[config.mk]
export PLATFORM = asap7
export DESIGN_NAME = load_store_unit
export DESIGN_NICKNAME = d
export VERILOG_FILES = /design/src/rtl/lsu_pkg.sv /design/src/rtl/lsu_align.sv /design/src/rtl/load_store_unit.sv
export SDC_FILE = /design/constraint.sdc
export NUM_CORES = 1
export LEC_CHECK = 0
export BUFFER_PORTS_ARGS = -buffer_cell BUFx3_ASAP7_75t_R
export CAP_MARGIN = 30
export CORE_MARGIN = 2.5
export CORE_UTILIZATION = 45
export CORNER = WC
export CTS_BUF_LIST = BUFx4_ASAP7_75t_R
export DETAILED_ROUTE_END_ITERATION = 10
export GPL_TIMING_DRIVEN = 0
export HOLD_SLACK_MARGIN = 12.0
export PLACE_DENSITY = 0.72
export SLEW_MARGIN = 40
export SYNTH_ARGS = -nofsm -noshare
export SYNTH_HDL_FRONTEND = slang
export SYNTH_SLANG_ARGS = --single-unit
[constraint.sdc]
# times in ps, capacitances in fF
create_clock -name clk -period 560 [get_ports clk]
set_input_delay 168 -clock clk [delete_from_list [all_inputs] [get_ports clk]]
set_output_delay 168 -clock clk [all_outputs]
set_load 2 [all_outputs]
[src/rtl/lsu_pkg.sv]
// Shared definitions for the load/store unit: RV32I width codes and FSM state encoding.
package lsu_pkg;

  localparam logic [2:0] F3_B  = 3'b000;
  localparam logic [2:0] F3_H  = 3'b001;
  localparam logic [2:0] F3_W  = 3'b010;
  localparam logic [2:0] F3_BU = 3'b100;
  localparam logic [2:0] F3_HU = 3'b101;

  typedef enum logic [1:0] {
    IDLE   = 2'd0,
    ACCESS = 2'd1,
    RESP   = 2'd2
  } state_e;

endpackage

[src/rtl/lsu_align.sv]
// Combinational lane logic: store replication/byte enables, load select/extension,
// and illegal/misaligned classification of a request.
module lsu_align
  import lsu_pkg::*;
(
  input  logic        is_store,
  input  logic [2:0]  funct3,
  input  logic [1:0]  addr_lo,
  input  logic [31:0] wdata,
  input  logic [31:0] rdata,
  output logic [3:0]  byte_en,
  output logic [31:0] wdata_lanes,
  output logic [31:0] rdata_ext,
  output logic        misaligned,
  output logic        illegal
);

  logic        mis_raw_s;
  logic [7:0]  byte_s;
  logic [15:0] half_s;

  // Classify the width code; misalignment is only reported for legal codes.
  always_comb begin
    illegal   = 1'b0;
    mis_raw_s = 1'b0;
    case (funct3)
      F3_B:         illegal = 1'b0;
      F3_W:         mis_raw_s = (addr_lo != 2'b00);
      F3_H:         mis_raw_s = addr_lo[0];
      F3_BU:        illegal = is_store;
      F3_HU: begin
        illegal   = is_store;
        mis_raw_s = addr_lo[0];
      end
      default:      illegal = 1'b1;
    endcase
    misaligned = mis_raw_s & ~illegal;
  end

  // Store lanes are replicated so the memory picks the right copy via byte_en.
  always_comb begin
    byte_en     = 4'b1111;
    wdata_lanes = wdata;
    if (is_store) begin
      case (funct3)
        F3_B: begin
          byte_en     = 4'b0001 << addr_lo;
          wdata_lanes = {4{wdata[7:0]}};
        end
        F3_H: begin
          byte_en     = addr_lo[1] ? 4'b1100 : 4'b0011;
          wdata_lanes = {2{wdata[15:0]}};
        end
        default: begin
          byte_en     = 4'b1111;
          wdata_lanes = wdata;
        end
      endcase
    end else begin
      byte_en     = 4'b1111;
      wdata_lanes = wdata;
    end
  end

  // Load lane select followed by sign/zero extension.
  always_comb begin
    case (addr_lo)
      2'd0:    byte_s = rdata[7:0];
      2'd1:    byte_s = rdata[15:8];
      2'd2:    byte_s = rdata[23:16];
      default: byte_s = rdata[31:24];
    endcase
    half_s = addr_lo[1] ? rdata[31:16] : rdata[15:0];
    case (funct3)
      F3_B:    rdata_ext = {{24{byte_s[7]}}, byte_s};
      F3_BU:   rdata_ext = {24'd0, byte_s};
      F3_H:    rdata_ext = {{16{half_s[15]}}, half_s};
      F3_HU:   rdata_ext = {16'd0, half_s};
      default: rdata_ext = rdata;
    endcase
  end

endmodule

[src/rtl/load_store_unit.sv]
// Data-memory initiator: accepts one load/store at a time, performs a word-aligned
// access with byte enables, and returns an extended, registered response.
module load_store_unit
  import lsu_pkg::*;
#(
  parameter int unsigned TIMEOUT_CYCLES = 16,
  parameter int unsigned ADDR_W         = 32
) (
  input  logic              clk,
  input  logic              rst_n,
  input  logic              req_valid,
  output logic              req_ready,
  input  logic              req_is_store,
  input  logic [2:0]        req_funct3,
  input  logic [ADDR_W-1:0] req_addr,
  input  logic [31:0]       req_wdata,
  output logic              resp_valid,
  output logic [31:0]       resp_rdata,
  output logic              resp_misaligned,
  output logic              resp_err,
  output logic              mem_read_en,
  output logic              mem_write_en,
  output logic [ADDR_W-1:0] mem_address,
  output logic [31:0]       mem_write_data,
  output logic [3:0]        mem_byte_en,
  input  logic [31:0]       mem_read_data,
  input  logic              mem_ready
);

  state_e            state_q, state_d;
  logic              req_ready_q, req_ready_d;
  logic              is_store_q, is_store_d;
  logic [2:0]        funct3_q, funct3_d;
  logic [1:0]        addr_lo_q, addr_lo_d;
  logic [31:0]       cnt_q, cnt_d;
  logic              resp_valid_q, resp_valid_d;
  logic [31:0]       resp_rdata_q, resp_rdata_d;
  logic              resp_mis_q, resp_mis_d;
  logic              resp_err_q, resp_err_d;
  logic              rd_en_q, rd_en_d;
  logic              wr_en_q, wr_en_d;
  logic [ADDR_W-1:0] mem_addr_q, mem_addr_d;
  logic [31:0]       mem_wdata_q, mem_wdata_d;
  logic [3:0]        mem_be_q, mem_be_d;

  logic              al_is_store_s;
  logic [2:0]        al_funct3_s;
  logic [1:0]        al_addr_lo_s;
  logic [3:0]        al_byte_en_s;
  logic [31:0]       al_wdata_s;
  logic [31:0]       al_rdata_s;
  logic              al_mis_s;
  logic              al_ill_s;
  logic              timeout_hit_s;

  // The aligner classifies the live request in IDLE and extends the held one afterwards.
  assign al_is_store_s = (state_q == IDLE) ? req_is_store      : is_store_q;
  assign al_funct3_s   = (state_q == IDLE) ? req_funct3        : funct3_q;
  assign al_addr_lo_s  = (state_q == IDLE) ? req_addr[1:0]     : addr_lo_q;

  lsu_align u_align (
    .is_store    (al_is_store_s),
    .funct3      (al_funct3_s),
    .addr_lo     (al_addr_lo_s),
    .wdata       (req_wdata),
    .rdata       (mem_read_data),
    .byte_en     (al_byte_en_s),
    .wdata_lanes (al_wdata_s),
    .rdata_ext   (al_rdata_s),
    .misaligned  (al_mis_s),
    .illegal     (al_ill_s)
  );

  assign timeout_hit_s = (TIMEOUT_CYCLES != 32'd0) && (cnt_q == TIMEOUT_CYCLES - 32'd1);

  // Next-state and registered-output computation for the IDLE/ACCESS/RESP sequence.
  always_comb begin
    state_d      = state_q;
    is_store_d   = is_store_q;
    funct3_d     = funct3_q;
    addr_lo_d    = addr_lo_q;
    cnt_d        = cnt_q;
    resp_valid_d = 1'b0;
    resp_rdata_d = resp_rdata_q;
    resp_mis_d   = resp_mis_q;
    resp_err_d   = resp_err_q;
    rd_en_d      = rd_en_q;
    wr_en_d      = wr_en_q;
    mem_addr_d   = mem_addr_q;
    mem_wdata_d  = mem_wdata_q;
    mem_be_d     = mem_be_q;
    case (state_q)
      IDLE: begin
        if (req_valid) begin
          is_store_d = req_is_store;
          funct3_d   = req_funct3;
          addr_lo_d  = req_addr[1:0];
          cnt_d      = 32'd0;
          if (al_ill_s || al_mis_s) begin
            state_d      = RESP;
            resp_valid_d = 1'b1;
            resp_rdata_d = 32'd0;
            resp_err_d   = al_ill_s;
            resp_mis_d   = al_mis_s;
          end else begin
            state_d     = ACCESS;
            rd_en_d     = ~req_is_store;
            wr_en_d     = req_is_store;
            mem_addr_d  = {req_addr[ADDR_W-1:2], 2'b00};
            mem_wdata_d = al_wdata_s;
            mem_be_d    = al_byte_en_s;
          end
        end else begin
          state_d = IDLE;
        end
      end
      ACCESS: begin
        if (mem_ready) begin
          state_d      = RESP;
          rd_en_d      = 1'b0;
          wr_en_d      = 1'b0;
          cnt_d        = 32'd0;
          resp_valid_d = 1'b1;
          resp_rdata_d = is_store_q ? 32'd0 : al_rdata_s;
          resp_err_d   = 1'b0;
          resp_mis_d   = 1'b0;
        end else if (timeout_hit_s) begin
          state_d      = RESP;
          rd_en_d      = 1'b0;
          wr_en_d      = 1'b0;
          cnt_d        = 32'd0;
          resp_valid_d = 1'b1;
          resp_rdata_d = 32'd0;
          resp_err_d   = 1'b1;
          resp_mis_d   = 1'b0;
        end else begin
          cnt_d = cnt_q + 32'd1;
        end
      end
      RESP: begin
        state_d = IDLE;
      end
      default: begin
        state_d = IDLE;
        rd_en_d = 1'b0;
        wr_en_d = 1'b0;
        cnt_d   = 32'd0;
      end
    endcase
    req_ready_d = (state_d == IDLE);
  end

  // State and output registers; reset abandons any access in flight.
  always_ff @(posedge clk or negedge rst_n) begin
    if (!rst_n) begin
      state_q      <= IDLE;
      req_ready_q  <= 1'b1;
      is_store_q   <= 1'b0;
      funct3_q     <= 3'd0;
      addr_lo_q    <= 2'd0;
      cnt_q        <= 32'd0;
      resp_valid_q <= 1'b0;
      resp_rdata_q <= 32'd0;
      resp_mis_q   <= 1'b0;
      resp_err_q   <= 1'b0;
      rd_en_q      <= 1'b0;
      wr_en_q      <= 1'b0;
      mem_addr_q   <= '0;
      mem_wdata_q  <= 32'd0;
      mem_be_q     <= 4'd0;
    end else begin
      state_q      <= state_d;
      req_ready_q  <= req_ready_d;
      is_store_q   <= is_store_d;
      funct3_q     <= funct3_d;
      addr_lo_q    <= addr_lo_d;
      cnt_q        <= cnt_d;
      resp_valid_q <= resp_valid_d;
      resp_rdata_q <= resp_rdata_d;
      resp_mis_q   <= resp_mis_d;
      resp_err_q   <= resp_err_d;
      rd_en_q      <= rd_en_d;
      wr_en_q      <= wr_en_d;
      mem_addr_q   <= mem_addr_d;
      mem_wdata_q  <= mem_wdata_d;
      mem_be_q     <= mem_be_d;
    end
  end

  assign req_ready       = req_ready_q;
  assign resp_valid      = resp_valid_q;
  assign resp_rdata      = resp_rdata_q;
  assign resp_misaligned = resp_mis_q;
  assign resp_err        = resp_err_q;
  assign mem_read_en     = rd_en_q;
  assign mem_write_en    = wr_en_q;
  assign mem_address     = mem_addr_q;
  assign mem_write_data  = mem_wdata_q;
  assign mem_byte_en     = mem_be_q;

endmodule

==> run summary <==
status = finished, final reports clean
DR iter-0 viols = 206
area taken by multi-input logic gates = 52.17 µm²
HPWL after DPL = 2516 µm
max-cap violation count = 0
Final Cycle Share = 0.9755
global-route wire length before repair = 4705 µm
Synth Flop Type = DFFASRHQNx1
Leakage = 1606 nW
ant diodes = 0
post-synthesis area per instance = 0.1431 µm²
HP Class = in2async
WL M2 = 1210 µm
fillcell total = 1424
Syn Inst Count = 814
global-route usage over all layers = 0.08420
reg2reg path depth = 7
Post-CTS Hold Buffers = 0
dominant cells by area after synthesis = DFFASRHQNx1 (47%), NAND2x1 (6.8%), OA21x2 (6.7%)
CTS Buf Count = 17
CP Max Fanout = 9
core area = 251.2 µm²
number of cells on the critical path = 7
Place WS = -35.66 ps
Worst setup endpoint = cnt_q[29]
RSZ-0062 raised after global routing = no
GPL Wtd Cong = 0.5678
average wire per standard cell = 2.412 µm
pwr dens = 8575 nW/µm²
initial core utilization = 0.4638
Worst-Margin Slew = 131.9 ps
Worst EP arrival = 630 ps
fraction of layout instances using a drive strength above 1 = 0.4175
critical path cell sequence = OR4x1 > OR4x1 > OR3x1 > BUFx6f > OR5x1 > NAND2x1 > AND3x2
Synth top area share = 0.4653
post-synth top area cell = DFFASRHQNx1
routed wl M3 = 1346 µm
max-slew violation count = 0
drt via density = 6.845
most frequent cells in the layout = BUFx3 (218), DFFASRHQNx1 (143), TIEHIx1 (143)
CTS clk-pin slew, worst paths = 46 ps
reg2reg setup slack = 14 ps
area grow syn2layout = 28.84%
M4 wire length = 416 µm
Worst slew margin = 0.5878
family with the most delay on the worst path = simple AND/OR/NAND/NOR gates
Setup crit start = cnt_q[4]
YS warnings = 1
Overall Power = 1.287 mW
Netlist cell types = 44
Die H = 21.09 µm
NumNets Final = 1291
placed insts = 1281
buffers added on ports = 206
DRT Wirelength = 3174 µm
Bufs on Longest Clock Path = 2
FP Rows = 58
commonest non-fill, non-tap cell in the layout = BUFx3
Clock Latency Late Sink = 113 ps
CTS tree = done
Root Buffer Master = BUFx4
FF-to-FF Start = cnt_q[4]
Required @ worst endpoint = 644 ps
vias in the first global route = 8220
non-filler cells, final = 1316
vias post-DR = 9008
CP max stage delay = 124 ps
final hold violation count = 0
maximum vdd drop = 4.214 mV
clock skew = 9.477 ps
Crit. End Element = flip-flop
I/O Pins = 210
total global routing overflow = 0
depth of the CTS H-tree = 4
post-synthesis async set-or-reset flop share = 1.000
Die W = 21.09 µm
sequential area share after synthesis = 0.4653
largest net degree at the start of global routing = 58
fmax = 1.831 GHz
Die Area = 444.7 µm²
ANT nets after route = 0
Reg area = 54.21 µm²
min cycle time layout = 546.3 ps
Crit path top cell by count = OR4x1
type of origin of the critical path = flip-flop
Setup CP Type = reg2reg
CP max stage cell = DFFASRHQNx1
drt pass-1 iters = 3
Syn Std Cell Area = 116.5 µm²
Final WS setup = 13.70 ps
Worst Path Buf+Inv = 1
#FFs+latches synth = 143
Finish-stage setup viols = 0
Remaining DRCs = 0
R2R Path End = cnt_q[29]
Sink Count = 143
## registers in the layout (all words and copies together) (netlist names), 2 cells and up
name	count
mem_byte_en	4
cnt_q	32
resp_rdata	32
mem_address	30
mem_write_data	32
funct3_q	3
addr_lo_q	2
## where the power goes
part	leakage, nW	internal, mW	switching (mW)
registers	327	0.321	0.0517
clock network	54.3	0.0570	0.105
logic	1230	0.379	0.372
total	1610	0.757	0.529
## cell type report
cell class,count,share of cell area
buffer,56,0.03342
clock buffer,17,0.01156
clock inverter,15,0.01885
inverter,117,0.03419
multi-input combinational,496,0.3476
sequential,143,0.3612
tap,116,0.02254
tie,145,0.04226
timing repair buffer,211,0.1284
## synth_stat cells (2+ instances only)
cell type and count:
DFFASRHQNx1 143, INVx1 116, NAND2x1 90, OA21x2 77, AO21x1 53, AND2x2 48, AND3x1 38, BUFx2 34
OR3x1 32, AO22x1 16, OR4x1 16, BUFx3 15, OAI21x1 15, OA211x2 13, OR2x2 13, AO22x2 10
AO211x2 9, OA31x2 9, AO222x2 8, AND4x1 7, AO32x1 7, XOR2x2 7, BUFx6f 5, NAND3x1 4
NOR2x1 4, AND2x4 2, AND5x1 2, AO221x1 2, AOI21x1 2, OAI22x1 2, OR5x1 2
## worst min-delay path by stage
stage	startpoint	endpoint	slack, ps	cells past startpoint
finish	rst_n	mem_address[18]	45	1
global route	rst_n	mem_address[18]	33	1
CTS	rst_n	mem_address[12]	44	1
detailed placement	mem_write_en	mem_write_en	85	1
global placement	mem_write_en	mem_write_en	85	1
floorplan	mem_read_en	mem_read_en	80	1
## per-stage QoR
step,TNS (ps),utilization,hold slack (ps),area (µm²)
4_1_cts,0,0.5965,44.42,149.8
3_5_place_dp,-1634,0.5780,85.08,145.2
3_3_place_gp,-1792,0.5740,84.66,144.2
2_1_floorplan,0,-,79.74,122.7
5_1_grt,0,0.5976,32.51,150.1
6_report,0,0.5976,45.21,150.1
## metal layers
layer  global-route usage  up-vias  part of all wire
M7                      0        -                 0
M6                      0        0                 0
M5                0.03374        0             0.063
M4                0.03856      123              0.13
M3                 0.1499      595              0.42
M2                 0.1944     4941              0.38
M1                      -     3349                 -
## cells by family (layout without fill, tap and decap cells)
| logic type | count (synthesis) | after routing | synth area share |
|---|---|---|---|
| simple gates | 263 | 263 | 0.2069 |
| compound gates | 226 | 226 | 0.2313 |
| buf+inv | 173 | 416 | 0.08611 |
| flops | 143 | 143 | 0.4653 |
| xor+xnor | 7 | 7 | 0.009637 |
| other cells | 2 | 145 | 0.0007509 |
## worst register-to-register path: cells and delay by family, from the launching register on
kind          cells  stage delay [ps]
buf+inv           1               34
flops             1              124
simple gates      6              362
## what timing repair did
item                       in CTS  in global routing
setup endpoints to repair      50                 50
gates resized for setup         0                  4
cloned                          0                  0
setup buffers                   1                  2
hold endpoints to repair        0                  0
Power figures use the tool's default switching activity.
